--- src/rtl/spi_master_command8_address16_data32.sv ---
// SPI mode-0 master sending a 56-bit frame: command8, address16, data32, MSB first.
// Define SPI_MASTER_BYTE_SWAP_EN to byte-reverse the data word on transmit and capture.
module spi_master_command8_address16_data32 #(
    parameter int unsigned HALF_PERIOD = 4
) (
    input  logic        clock,
    input  logic        reset,
    input  logic        start,
    input  logic [7:0]  command8,
    input  logic [15:0] address16,
    input  logic [31:0] data32,
    output logic        busy,
    output logic        done,
    output logic [31:0] read_data32,
    output logic        SCK,
    output logic        MOSI,
    input  logic        MISO,
    output logic        SSEL
);

    typedef enum logic [1:0] {StIdle, StSetup, StShift, StGap} state_e;

    localparam logic [7:0] HalfLast = 8'(HALF_PERIOD - 1);
    localparam logic [5:0] BitLast  = 6'd55;

    state_e      state_q, state_d;
    logic [7:0]  half_q, half_d;
    logic [5:0]  bit_q, bit_d;
    logic        sck_q, sck_d;
    logic [55:0] tx_q, tx_d;
    logic [31:0] rx_q, rx_d;
    logic [31:0] rdata_q, rdata_d;
    logic [31:0] tx_word;
    logic [31:0] rx_word;
    logic        half_end;

`ifdef SPI_MASTER_BYTE_SWAP_EN
    assign tx_word = {data32[7:0], data32[15:8], data32[23:16], data32[31:24]};
    assign rx_word = {rx_q[7:0], rx_q[15:8], rx_q[23:16], rx_q[31:24]};
`else
    assign tx_word = data32;
    assign rx_word = rx_q;
`endif

    assign half_end = (half_q == HalfLast);

    always_ff @(posedge clock or posedge reset) begin
        if (reset) begin
            state_q <= StIdle;
            half_q  <= '0;
            bit_q   <= '0;
            sck_q   <= 1'b0;
            tx_q    <= '0;
            rx_q    <= '0;
            rdata_q <= '0;
        end else begin
            state_q <= state_d;
            half_q  <= half_d;
            bit_q   <= bit_d;
            sck_q   <= sck_d;
            tx_q    <= tx_d;
            rx_q    <= rx_d;
            rdata_q <= rdata_d;
        end
    end

    always_comb begin
        state_d = state_q;
        half_d  = half_q;
        bit_d   = bit_q;
        sck_d   = sck_q;
        tx_d    = tx_q;
        rx_d    = rx_q;
        rdata_d = rdata_q;
        done    = 1'b0;
        unique case (state_q)
            StIdle: begin
                if (start) begin
                    state_d = StSetup;
                    tx_d    = {command8, address16, tx_word};
                    half_d  = '0;
                    bit_d   = '0;
                    sck_d   = 1'b0;
                    rx_d    = '0;
                end
            end
            StSetup: begin
                if (half_end) begin
                    state_d = StShift;
                    half_d  = '0;
                    sck_d   = 1'b1;
                    rx_d    = {rx_q[30:0], MISO};
                end else begin
                    half_d = half_q + 8'd1;
                end
            end
            StShift: begin
                if (!half_end) begin
                    half_d = half_q + 8'd1;
                end else if (sck_q) begin
                    // Falling edge: present the next bit, but hold the last one.
                    half_d = '0;
                    sck_d  = 1'b0;
                    if (bit_q != BitLast) begin
                        tx_d = {tx_q[54:0], 1'b0};
                    end
                end else if (bit_q == BitLast) begin
                    state_d = StGap;
                    half_d  = '0;
                end else begin
                    half_d = '0;
                    bit_d  = bit_q + 6'd1;
                    sck_d  = 1'b1;
                    rx_d   = {rx_q[30:0], MISO};
                end
            end
            StGap: begin
                if (half_end) begin
                    state_d = StIdle;
                    half_d  = '0;
                    bit_d   = '0;
                    tx_d    = '0;
                    rdata_d = rx_word;
                    done    = 1'b1;
                end else begin
                    half_d = half_q + 8'd1;
                end
            end
            default: state_d = StIdle;
        endcase
    end

    assign busy        = (state_q != StIdle);
    assign SSEL        = !((state_q == StSetup) || (state_q == StShift));
    assign SCK         = sck_q;
    assign MOSI        = ((state_q == StSetup) || (state_q == StShift)) && tx_q[55];
    assign read_data32 = rdata_q;

endmodule

--- config.mk ---
export PLATFORM = ihp-sg13g2
export DESIGN_NAME = spi_master_command8_address16_data32
export DESIGN_NICKNAME = d
export VERILOG_FILES = /design/src/rtl/spi_master_command8_address16_data32.sv
export SDC_FILE = /design/constraint.sdc
export NUM_CORES = 1
export LEC_CHECK = 0
export BUFFER_PORTS_ARGS = -buffer_cell sg13g2_buf_2
export CAP_MARGIN = 20
export CELL_PAD_IN_SITES_DETAIL_PLACEMENT = 1
export CELL_PAD_IN_SITES_GLOBAL_PLACEMENT = 1
export CORE_MARGIN = 20
export CORE_UTILIZATION = 50
export CTS_BUF_LIST = sg13g2_buf_4 sg13g2_buf_8 sg13g2_buf_16
export DETAILED_ROUTE_END_ITERATION = 8
export PLACE_DENSITY_LB_ADDON = 0.1
export RECOVER_POWER = 100
export SETUP_SLACK_MARGIN = 0.05
export SLEW_MARGIN = 40
export SYNTH_ARGS = -nofsm -noshare
export SYNTH_HDL_FRONTEND = slang
export SYNTH_SLANG_ARGS = --single-unit
export TNS_END_PERCENT = 5
--- constraint.sdc ---
create_clock -name clock -period 4.95 [get_ports clock]
set_clock_uncertainty 0.2 [all_clocks]
set_input_delay 0.495 -clock clock [delete_from_list [all_inputs] [get_ports clock]]
set_output_delay 0.495 -clock clock [all_outputs]
set_load 0.005 [all_outputs]
* Yosys cells after proc, flatten, opt, wreduce, memory -nomap -nowiden
Index checks and enable logic that the tools add are counted.
** Operators by class
- Multiplexer cells :: 36
- Div/mod/pow operators :: 0
- Magnitude comparators :: 0
- Shift-type cells :: 0
- Bitwise gates (word level) :: 0
- Reduce and logical (&&, ||, !) cells :: 14
- $mul :: 0
- Add/sub/neg operators :: 2
- Equal/unequal tests :: 15
** Operators by type and width (count)
- $mux W56 :: 5
- $pmux W56 S3 :: 1
- $mux W32 :: 5
- $pmux W32 S3 :: 1
- $mux W6 :: 5
- $reduce_and A6 Y1 :: 4
- $ne A2 B2 Y1 const B :: 9
- $pmux W6 S3 :: 1
- $mux W8 :: 2
- $pmux W8 S2 :: 1
- $mux W2 :: 6
- $add A8 B1 Y8 const B :: 1
- $eq A8 B2 Y1 const B :: 1
- $pmux W2 S4 :: 1
- $mux W1 :: 7
- $add A6 B1 Y6 const B :: 1
- $eq A6 B6 Y1 const B :: 1
- $ne A6 B6 Y1 const B :: 1
- $reduce_bool A3 Y1 :: 2
- $eq A2 B2 Y1 const B :: 2
- $reduce_and A4 Y1 :: 1
- $pmux W1 S3 :: 1
- $reduce_or A3 Y1 :: 1
- $eq A2 B1 Y1 const B :: 1
- other kinds (6) :: 6
** Word-level totals
- RAM bits :: 0
- Output and inout port bits :: 37
- Memories :: 0
- Bits in read-only memories :: 0
- Logic and storage cells :: 74
- Input bits :: 60
- Latch bits :: 0
- Bits in registers :: 137

* Logic depth before layout (Yosys ltp)
Gate-level depths: netlist of the first run.
- Depth after elaboration :: 5
- Gate-level depth with buffers :: 8

* Worst setup path before layout of the first run
Ideal clock, no wire load.
- Path type :: input to register
- Start point :: input port start
- End point :: register tx_q[43]
- Buffers on the path :: 4
- Library setup time :: 122 ps
- Cell stages on the path :: 7
- Path slack :: 3271 ps
- Arrival :: 1357 ps
- Path through :: buf_1 > nand3_1 > buf_1 > a221oi_1 > buf_2 > buf_4 > mux2_1
** On the way
- Longest elaborated chain between the ends :: 2
** RTL lines
- start, declared :: line 8 : input logic start,
- $ne A2 B2 Y1 (no source line)
- $reduce_and A6 Y1 (no source line)
- end signal, assigned :: line 61 : tx_q <= tx_d;
- end, declared :: line 30 : logic [55:0] tx_q, tx_d;
No other way between the ends.
A chain may end at the register's enable or synchronous reset.

* Worst setup path in the final report of the first run
- Start point :: register half_q[2]
- End point :: register rx_q[2]
** On the way
- Longest elaborated chain between the ends :: 3
** RTL lines
- start, declared :: line 27 : logic [7:0] half_q, half_d;
- start signal, assigned :: line 58 : half_q <= half_d;
- $eq A8 B2 Y1 (*) :: line 45 : assign half_end = (half_q == HalfLast);
- $ne A2 B2 Y1 (no source line)
- $reduce_and A6 Y1 (no source line) (*)
- end signal, assigned :: line 62 : rx_q <= rx_d;
- end, declared :: line 31 : logic [31:0] rx_q, rx_d;
Mark *: on every way between the ends. The rest lies on a longest branch, timed or not.

==> results of run 1 <==
==> critical path: stages, from the launching register on <==
cell and delay [ns]:
dfrbpq_1 0.24, or4_1 0.24, nor4_1 0.51, nand3_1 0.39
buf_1 0.20, buf_1 0.14, buf_1 0.14, buf_1 0.17
nand4_1 0.10, o21ai_1 0.05
==> cell type report <==
| cell class | count | area (µm²) |
|---|---|---|
| Clock inverter | 9 | 48.99 |
| Inverter | 42 | 228.6 |
| Sequential cell | 137 | 6711 |
| Timing Repair Buffer | 177 | 1393 |
| Clock buffer | 49 | 1504 |
| Fill cell | 1375 | 8441 |
| Multi-Input combinational cell | 379 | 3892 |
==> layout by cell type (no fill, tap or decap), drive strengths merged, types with 4 or more instances in the layout <==
cell,count
a21oi,52
nor4,4
buf,226
and2,6
nand4,33
dfrbpq,137
nand3,9
nor2b,5
nand2,37
a22oi,46
o21ai,68
mux2,45
nor2,55
inv,51
==> power groups by stage <==
stage | Combinational (mW) | Sequential [mW] | Clock, mW
6_report | 0.974 | 2.39 | 1.37
3_5_place_dp | 1.01 | 2.40 | 0
3_3_place_gp | 0.950 | 2.40 | 0
4_1_cts | 1.02 | 2.40 | 1.38
2_1_floorplan | 0.737 | 2.34 | 0
5_1_grt | 1.10 | 2.44 | 1.44
==> cell families (layout without fill, tap and decap cells) <==
family                 count (synthesis)  in the layout  synth area share (%)
AND/OR/NAND/NOR                      163            163                 12.75
XOR/XNOR                               2              2                0.2540
buffers and inverters                 93            277                 6.905
AO/OA/AOI/OAI                        169            169                 14.24
flip-flops                           137            137                 58.71
multiplexers                          45             45                 7.143
==> registers in the layout (all words and copies together), names as in the netlist <==
signal       count
SCK              1
state_q          2
read_data32     32
tx_q            56
half_q           8
rx_q            32
bit_q            6
==> path summary, 6_finish.rpt <==
kind / slack, ns / cells after the start / end
worst max-delay path: 2.44 / 9 / rx_q[2]
worst min-delay path: 0.09 / 2 / rx_q[31]
worst max register to register: 2.44 / 9 / rx_q[2]
worst min register to register: 0.09 / 2 / rx_q[31]
max in group asynchronous: 3.07 / 8 / tx_q[48]
min in group asynchronous: 0.37 / 3 / tx_q[27]
==> cell usage after synthesis, types with 2 or more instances <==
cell      number
a21o_1         2
a21oi_1       52
a22oi_1       46
and2_1         6
and3_1         2
and4_1         3
buf_1         32
buf_2          7
buf_4          2
buf_8         10
dfrbpq_1     137
inv_1         42
mux2_1        45
nand2_1       37
nand2b_1       3
nand3_1        9
nand4_1       33
nor2_1        55
nor2b_1        5
nor4_2         3
o21ai_1       68
or4_1          2
==> metrics by stage <==
stage                     instance area (µm²)  hold slack [ns]  worst slack [ns]
after floorplan                         11430          0.06919             1.708
after global placement                  12330          0.08668             2.593
after detailed placement                12330          0.09135             2.478
after CTS                               13880          0.07239             2.650
after global routing                    13780          0.06551             2.313
final                                   13780          0.09313             2.443
==> layer usage <==
| layer | global-route usage (%) | routed length (µm) |
|---|---|---|
| Metal2 | 22.58 | 12720 |
| Metal3 | 12.49 | 9781 |
| Metal4 | 0.02465 | 317 |
| Metal5 | 0 | 0 |
==> run_results.csv, run 1 <==
group,metric,value,unit
worst_setup_path,critPathArrivalTime,2.55,ns
clock_network,cts_resized,0,
detailed_routing,wl_per_cell,28.78,µm
worst_setup_path,cp-startpoint,"half_q[2]",
sta,layout_min_cycle_time,2.507,ns
grt,grt_pass1_vias,5350,
detailed_routing,ant_nets,0,
placement,numPortBuffers,96,
clock_network,clock_latency,0.37,ns
synthesis,syn_area,11430,µm²
synthesis,synth.distinct_cells,30,
layout,utilization,62.01,%
sta,fanout_violations,1,
pwr,p_int,3.571,mW
sta,slew_viol_final,0,
pwr,power.density,343.8,nW/µm²
detailed_routing,vias,5071,
detailed_routing,via_per_inst,6.395,
worst_hold_path,hold_start,"rx_q[31]",
clock_network,cts.htree.levels,5,
synthesis,ys_seq_elements,137,
synthesis,yosysSeqAreaShare,58.71,%
floorplanning,taps,0,
layout,n_antenna_cell,0,
synthesis,synthesis.nets,669,
floorplanning,die_area,36560,µm²
worst_setup_path,worstReg2RegStart,"half_q[2]",
worst_setup_path,crit_fanout,8,
sta,tightest_slew,0.6116,ns
synthesis,yosysTopAreaCell,"dfrbpq_1",
sta,hold_viol,0,
worst_setup_path,crit_type,"register to register",
synthesis,ys_warn_count,1,
grt,grt_start_max_net_pins,17,
run_status,violations,"fanout limit",
detailed_routing,wl,22.82,mm
sta,finalSetupTns,0,ns
sta,fin_crit_sh,50.64,%
floorplanning,rows,39,
detailed_routing,first_pass_iters,5,
grt,grt_antenna_before_repair,0,
clock_network,numCtsBuffers,49,
pwr,power.leakage,544.5,nW
floorplanning,die_w,191.2,µm
pwr,seqPwrFrac,50.5,%
synthesis,syn_inst,609,
sta,max_freq,398.9,MHz
floorplanning,core_area,22220,µm²
grt,gr-usage-all-layers,8.472,%
pwr,clkPwrFrac,28.9,%
sta,slew_headroom,75.61,%
clock_network,cts.hold.buffers_added,0,
pwr,comb_power_share,20.6,%
sta,setup_violations,0,
worst_hold_path,hold_class,"register to register",
floorplanning,start_util,51.45,%
detailed_routing,drc,0,
run,drv_cap,0,
floorplanning,fp.dieH,191.2,µm
synthesis,ys.flop_type,"dfrbpq_1",
worst_setup_path,worst_setup_path_start_kind,"register",
floorplanning,ios,97,
grt,overflow,0,
clock_network,cts_setup_buffers,0,
synthesis,synth_top_area_share,58.71,%
placement,placed_cells,735,
pwr,p_sw,1.166,mW
synthesis,synth_area_per_cell,18.77,µm²
layout,area_growth,20.52,%
layout,nets,846,
pwr,p_sw_share,24.60,%
clock_network,root_buffer,"buf_8",
pwr,vdd_ir_drop_max,2.816,mV
worst_setup_path,crit_path_end_kind,"register",
clock_network,cts_sinks,137,
worst_setup_path,worstPathRequired,4.99,ns
detailed_routing,drtIter0Drc,236,
run_status,status,"finished, violations left",
sta,rsz0062_at_grt,"no",
pwr,p_total,4.737,mW
placement,dp_hpwl,16.66,mm
clock_network,clkSlewWorstSetupHoldPaths,0.02,ns
synthesis,yosys-top-cells-area,"dfrbpq_1 59%, mux2_1 7.1%, o21ai_1 5.4%, a22oi_1 4.4%, a21oi_1 4.1%",
layout,final_layout_size_suffix_gt1_share,13.75,%
layout,instances_no_fill,793,
clock_network,cts_tree,"built",
grt,grt_pass1_wl,35.73,mm
placement,routabilityCongestion,0.5293,
clock_network,cts_buffer_depth,3,
Power figures use the tool's default switching activity.
==> run 2: changes to the inputs <==
--- a/config.mk
+++ b/config.mk
@@ -5,12 +5,13 @@
 export SDC_FILE = /design/constraint.sdc
 export NUM_CORES = 1
 export LEC_CHECK = 0
+export ABC_AREA = 1
 export BUFFER_PORTS_ARGS = -buffer_cell sg13g2_buf_2
 export CAP_MARGIN = 20
 export CELL_PAD_IN_SITES_DETAIL_PLACEMENT = 1
 export CELL_PAD_IN_SITES_GLOBAL_PLACEMENT = 1
 export CORE_MARGIN = 20
-export CORE_UTILIZATION = 50
+export CORE_UTILIZATION = 45
 export CTS_BUF_LIST = sg13g2_buf_4 sg13g2_buf_8 sg13g2_buf_16
 export DETAILED_ROUTE_END_ITERATION = 8
 export PLACE_DENSITY_LB_ADDON = 0.1
==> constraint.sdc (replaced) <==
create_clock -name clock -period 2.51 [get_ports clock]
set_clock_uncertainty 0.2 [all_clocks]
set_input_delay 0.251 -clock clock [delete_from_list [all_inputs] [get_ports clock]]
set_output_delay 0.251 -clock clock [all_outputs]
set_load 0.005 [all_outputs]
==> run 2 against run 1 <==
Against the previous run: the flow still finishes with violations (fanout limit); clock power increased by 97%; core utilization decreased by 3.0 points; via count increased by 29%; non-clock buffer count increased by 78; setup slack got worse by 2.1 ns; die area increased by 18%; synthesized cell count increased by 46%; design area increased by 17%; count of clock-buffer cells in the layout unchanged; sequential cell count unchanged; largest cell class unchanged.
==> run_results.csv, run 2 <==
group,metric,value,unit
floorplanning,die_w,208.0,µm
grt,gr-usage-metal2,23.34,%
synthesis,syn_area,12690,µm²
detailed_routing,route.metal3.wl,11.55,mm
pwr,p_int,6.246,mW
clock_network,cts_sinks,137,
synthesis,ys_warn_count,1,
detailed_routing,drtIter0Drc,371,
run_status,status,"finished, violations left",
layout,area_growth,26.49,%
synthesis,ys.flop_type,"dfrbpq_1",
detailed_routing,vias,6517,
synthesis,synthesis.nets,947,
grt,grt_pass1_vias,7036,
layout,layout_commonest_cell,"nand2_1",
grt,busiest_layer,"Metal2",
synthesis,yosys-top-cells-area,"dfrbpq_1 53%, nand2_1 17%, o21ai_1 6.4%, nand4_1 5.1%, inv_1 4.4%",
clock_network,numCtsBuffers,49,
pwr,p_sw,2.495,mW
pwr,seqPwrFrac,43.8,%
sta,fanout_violations,1,
detailed_routing,via_per_inst,5.727,
sta,setup_violations,0,
grt,metal3_usage,12.97,%
placement,routabilityCongestion,0.5092,
pwr,vdd_ir_drop_max,8.494,mV
floorplanning,core_area,27230,µm²
sta,rsz0062_at_grt,"no",
worst_setup_path,crit_path_end_kind,"output port",
detailed_routing,wl_metal4,549,µm
worst_hold_path,hold_class,"input port to register",
clock_network,clkSlewWorstSetupHoldPaths,0.02,ns
grt,grt_start_max_net_pins,17,
worst_setup_path,crit_fanout,8,
grt,use_metal4,0.05180,%
layout,largest_reg_flops,56,
layout,final_layout_size_suffix_gt1_share,9.754,%
floorplanning,fp.dieH,208.0,µm
floorplanning,die_area,43240,µm²
clock_network,clock_latency,0.38,ns
layout,regMostFlops,"tx_q",
run,drv_cap,0,
worst_setup_path,worst_setup_path_start_kind,"register",
clock_network,cts_buffer_depth,3,
synthesis,synth.most_common_cell,"nand2_1",
floorplanning,rows,43,
clock_network,cts_setup_buffers,0,
detailed_routing,ant_nets,0,
synthesis,synth_area_per_cell,14.31,µm²
clock_network,cts_resized,0,
pwr,power.leakage,681.0,nW
sta,hold_viol,0,
synthesis,yosysTopAreaCell,"dfrbpq_1",
run_status,violations,"fanout limit",
floorplanning,start_util,46.62,%
detailed_routing,metal2_length,15.57,mm
grt,grt_antenna_before_repair,0,
placement,dp_hpwl,20.19,mm
layout,final_cell_mix,"302 x nand2_1, 140 x buf_1, 137 x dfrbpq_1",
synthesis,synth.distinct_cells,20,
pwr,power.density,544.5,nW/µm²
clock_network,cts_tree,"built",
sta,slew_headroom,89.23,%
pwr,comb_power_share,25.4,%
detailed_routing,drc,0,
detailed_routing,wl_per_cell,24.33,µm
floorplanning,taps,0,
synthesis,yosysSeqAreaShare,52.87,%
grt,overflow,0,
synthesis,syn_inst,887,
worst_setup_path,crit_type,"register to output port",
detailed_routing,wl,27.69,mm
clock_network,cts.hold.buffers_added,56,
worst_setup_path,critPathArrivalTime,1.75,ns
sta,max_freq,453.8,MHz
layout,n_antenna_cell,0,
placement,numPortBuffers,96,
sta,tightest_slew,0.2700,ns
worst_setup_path,worstPathRequired,2.06,ns
pwr,p_total,8.742,mW
grt,gr-usage-all-layers,8.804,%
sta,layout_min_cycle_time,2.204,ns
layout,fill_cells,1886,
sta,fin_crit_sh,87.79,%
grt,grt_pass1_wl,45.20,mm
pwr,p_sw_share,28.54,%
clock_network,root_buffer,"buf_8",
synthesis,synth_top_area_share,52.87,%
pwr,clkPwrFrac,30.8,%
floorplanning,ios,97,
clock_network,cts.htree.levels,5,
sta,slew_viol_final,0,
synthesis,ys_top_cells_by_count,"300 x nand2_1, 137 x dfrbpq_1, 103 x inv_1, 89 x o21ai_1, 60 x nand4_1",
layout,nets,1191,
detailed_routing,first_pass_iters,4,
synthesis,ys_seq_elements,137,
sta,finalSetupTns,0,ns
-- run 2: final cells by class --
type	instances	area (µm²)	area share, %
flip-flops and latches	137	6711	41.80
multi-input cells	581	4741	29.53
repair buffers	255	2466	15.36
clock buffers	49	1504	9.368
inverters	107	584.2	3.639
clock inverters	9	48.99	0.3051
-- run 2: worst max-delay path: stages (launching register included) --
cell and delay (ns):
dfrbpq_1 0.23, inv_1 0.07, nor2_1 0.06, buf_1 0.15, nor2_1 0.13, buf_1 0.19
buf_1 0.21, buf_1 0.21, buf_1 0.13
-- run 2: cell families (layout without fill, tap and decap cells) --
kind of cell	after synthesis	in the layout	share of synthesized area, %
AO/OA/AOI/OAI	100	100	7.176
AND/OR/NAND/NOR	480	480	30.20
multiplexers	1	1	0.1429
flip-flops	137	137	52.87
buffers and inverters	169	420	9.605
-- run 2: worst paths after layout --
| check | startpoint | end | slack, ns | cells after the start |
|---|---|---|---|---|
| worst max register to register | state_q[1] | tx_q[30] | 0.49 | 10 |
| worst min register to register | read_data32[25] | read_data32[25] | 0.08 | 2 |
| worst max-delay path | state_q[1] | SSEL | 0.31 | 8 |
| worst min-delay path | address16[6] | tx_q[38] | 0.008 | 5 |
| min in group asynchronous | reset | rx_q[20] | 0.42 | 3 |
| max in group asynchronous | reset | tx_q[7] | 0.93 | 6 |
-- run 2: layer usage --
metal / vias up / share of wire [%]
Metal4: 3 / 2.0
Metal3: 106 / 42
Metal2: 2984 / 56
Metal5: - / 0.065
Metal1: 3424 / -
-- run 2: power by group through the flow --
stage	clock (mW)	sequential [mW]	combinational, mW
global placement	0	3.84	2.09
global route	2.83	3.86	2.52
floorplan	0	3.80	1.68
finish	2.70	3.83	2.22
detailed placement	0	3.86	2.17
CTS	2.72	3.83	2.25
-- run 2: stage by stage --
step	setup slack [ns]	cell area [µm²]	cells	util (%)	hold slack, ns
6_report	0.3064	16060	1138	58.97	0.007569
5_1_grt	0.1214	16060	1138	58.97	0.01919
4_1_cts	0.2905	16160	1138	59.33	0.007703
3_5_place_dp	0.5962	13690	1024	50.27	0.07999
3_3_place_gp	0.7327	13690	1024	50.27	0.07541
2_1_floorplan	0.6553	12700	887	-	0.06274
==> run 3: changes to the inputs <==
--- a/config.mk
+++ b/config.mk
@@ -11,9 +11,10 @@
 export CELL_PAD_IN_SITES_DETAIL_PLACEMENT = 1
 export CELL_PAD_IN_SITES_GLOBAL_PLACEMENT = 1
 export CORE_MARGIN = 20
-export CORE_UTILIZATION = 45
+export CORE_UTILIZATION = 49
 export CTS_BUF_LIST = sg13g2_buf_4 sg13g2_buf_8 sg13g2_buf_16
 export DETAILED_ROUTE_END_ITERATION = 8
+export HOLD_SLACK_MARGIN = 0.15
 export PLACE_DENSITY_LB_ADDON = 0.1
 export RECOVER_POWER = 100
 export SETUP_SLACK_MARGIN = 0.05
==> constraint.sdc (replaced) <==
create_clock -name clock -period 2.8 [get_ports clock]
set_clock_uncertainty 0.2 [all_clocks]
set_input_delay 0.28 -clock clock [delete_from_list [all_inputs] [get_ports clock]]
set_output_delay 0.28 -clock clock [all_outputs]
set_load 0.005 [all_outputs]
==> run 3 against run 2 <==
Against the previous run: the flow still finishes with violations (fanout limit); clock power decreased by 5%; power increased by 5.6%; sequential power decreased by 9.1%; non-clock buffer count increased by 144; combinational power increased by 44%; sequential share of layout area decreased by 5.5 points; via count increased by 38%; sequential cell count unchanged; register-to-register slack got worse by 0.38 ns.
==> run_results.csv, run 3 (same netlist as run 2, synthesis figures left out) <==
group,metric,value,unit
floorplanning,core_area,24850,µm²
layout,final_layout_size_suffix_gt1_share,8.970,%
floorplanning,rows,41,
sta,setup_violations,0,
floorplanning,fp.dieH,201.0,µm
placement,numPortBuffers,96,
sta,tightest_slew,0.3843,ns
detailed_routing,first_pass_iters,5,
grt,gr-usage-all-layers,14.39,%
worst_setup_path,crit_fanout,8,
detailed_routing,route.metal3.wl,17.43,mm
floorplanning,die_w,201.0,µm
worst_setup_path,worstPathRequired,2.85,ns
run_status,violations,"fanout limit",
pwr,vdd_ir_drop_max,5.300,mV
floorplanning,ios,97,
worst_setup_path,critPathArrivalTime,2.74,ns
placement,placed_cells,1020,
clock_network,cts_setup_buffers,0,
detailed_routing,wl_metal4,5.441,mm
run,drv_cap,0,
grt,grt_antenna_before_repair,1,
detailed_routing,wl,49.60,mm
sta,holdWs,0.1769,ns
grt,overflow,0,
sta,slew_viol_final,0,
sta,hold_viol,0,
worst_hold_path,hold_class,"register to register",
detailed_routing,drc,0,
clock_network,cts.hold.buffers_added,202,
grt,grt_start_max_net_pins,17,
clock_network,numCtsBuffers,49,
layout,nets,1335,
sta,finalSetupTns,0,ns
layout,fill_cells,1578,
worst_setup_path,crit_type,"register to register",
floorplanning,die_area,40380,µm²
floorplanning,taps,0,
layout,instances_no_fill,1283,
floorplanning,start_util,51.09,%
worst_setup_path,crit_path_end_kind,"register",
sta,max_freq,371.7,MHz
layout,utilization,74.31,%
clock_network,clock_latency,0.38,ns
sta,fin_crit_sh,96.08,%
clock_network,cts_resized,0,
detailed_routing,ant_nets,0,
pwr,power.density,500.0,nW/µm²
detailed_routing,wl_per_cell,38.66,µm
clock_network,cts.htree.levels,5,
sta,rsz0062_at_grt,"no",
layout,final_cell_mix,"301 x nand2_1, 204 x dlygate4sd3_1, 137 x dfrbpq_1",
detailed_routing,vias,8983,
run_status,status,"finished, violations left",
clock_network,cts_sinks,137,
clock_network,clkSlewWorstSetupHoldPaths,0.03,ns
clock_network,cts_tree,"built",
detailed_routing,via_per_inst,7.002,
grt,grt_pass1_vias,8517,
layout,layout_commonest_cell,"nand2_1",
sta,layout_min_cycle_time,2.690,ns
pwr,power.leakage,395.1,nW
detailed_routing,drtIter0Drc,919,
worst_setup_path,worst_setup_path_start_kind,"register",
detailed_routing,metal2_length,26.60,mm
clock_network,cts_buffer_depth,3,
sta,slew_headroom,84.67,%
placement,routabilityCongestion,0.5146,
placement,dp_hpwl,19.93,mm
sta,fanout_violations,1,
layout,area_growth,45.45,%
layout,largest_reg_flops,56,
layout,regMostFlops,"tx_q",
grt,grt_pass1_wl,65.98,mm
clock_network,root_buffer,"buf_8",
run 3: critical path, cell delays in order (launching register included):
cell	delay, ns
dfrbpq_1	0.25
buf_1	0.18
inv_1	0.07
nor2_1	0.18
nor2_2	0.15
inv_2	0.09
a21oi_1	0.20
nand2_1	0.20
buf_1	0.23
buf_1	0.28
nand2_1	0.12
nand2_1	0.05
dlygate4sd3_1	0.37
run 3: metal layers:
layer	vias up	share of wire, %	global-route usage [%]
Metal1	3723	-	-
Metal3	665	35	18.01
Metal4	17	11	1.762
Metal5	-	0.26	0
Metal2	4578	54	40.57
run 3: final cells by class:
class	instances	area, µm²	share of cell area (%)
clock buffer	49	1504	8.147
sequential	137	6711	36.35
antenna	1	5.443	0.02948
inverter	107	584.2	3.164
timing repair buffer	399	4854	26.29
multi-input combinational	581	4756	25.76
clock inverter	9	48.99	0.2653
run 3: worst paths after layout:
check	start	endpoint	slack (ns)	cells after the start
max	state_q[1]	rx_q[0]	0.11	12
min	read_data32[31]	read_data32[31]	0.18	1
max reg2reg	state_q[1]	rx_q[0]	0.11	12
min reg2reg	read_data32[31]	read_data32[31]	0.18	1
max in group asynchronous	reset	rx_q[6]	0.93	6
min in group asynchronous	reset	tx_q[20]	0.52	3
run 3: report_power, final:
group	switching [mW]	internal, mW	total (mW)
Combinational	1.91	1.27	3.19
Sequential	0.203	3.28	3.48
Clock	0.861	1.71	2.57
Total	2.98	6.26	9.23
run 3: per-stage QoR:
stage | power (mW) | instance area [µm²] | setup WS (ns)
after floorplan | 4.915 | 12700 | 0.9163
after global placement | 5.272 | 13660 | 0.9874
after detailed placement | 5.370 | 13660 | 0.8633
after CTS | 8.589 | 18510 | 0.4854
after global routing | 9.514 | 18460 | 0.003693
final | 9.232 | 18460 | 0.1098
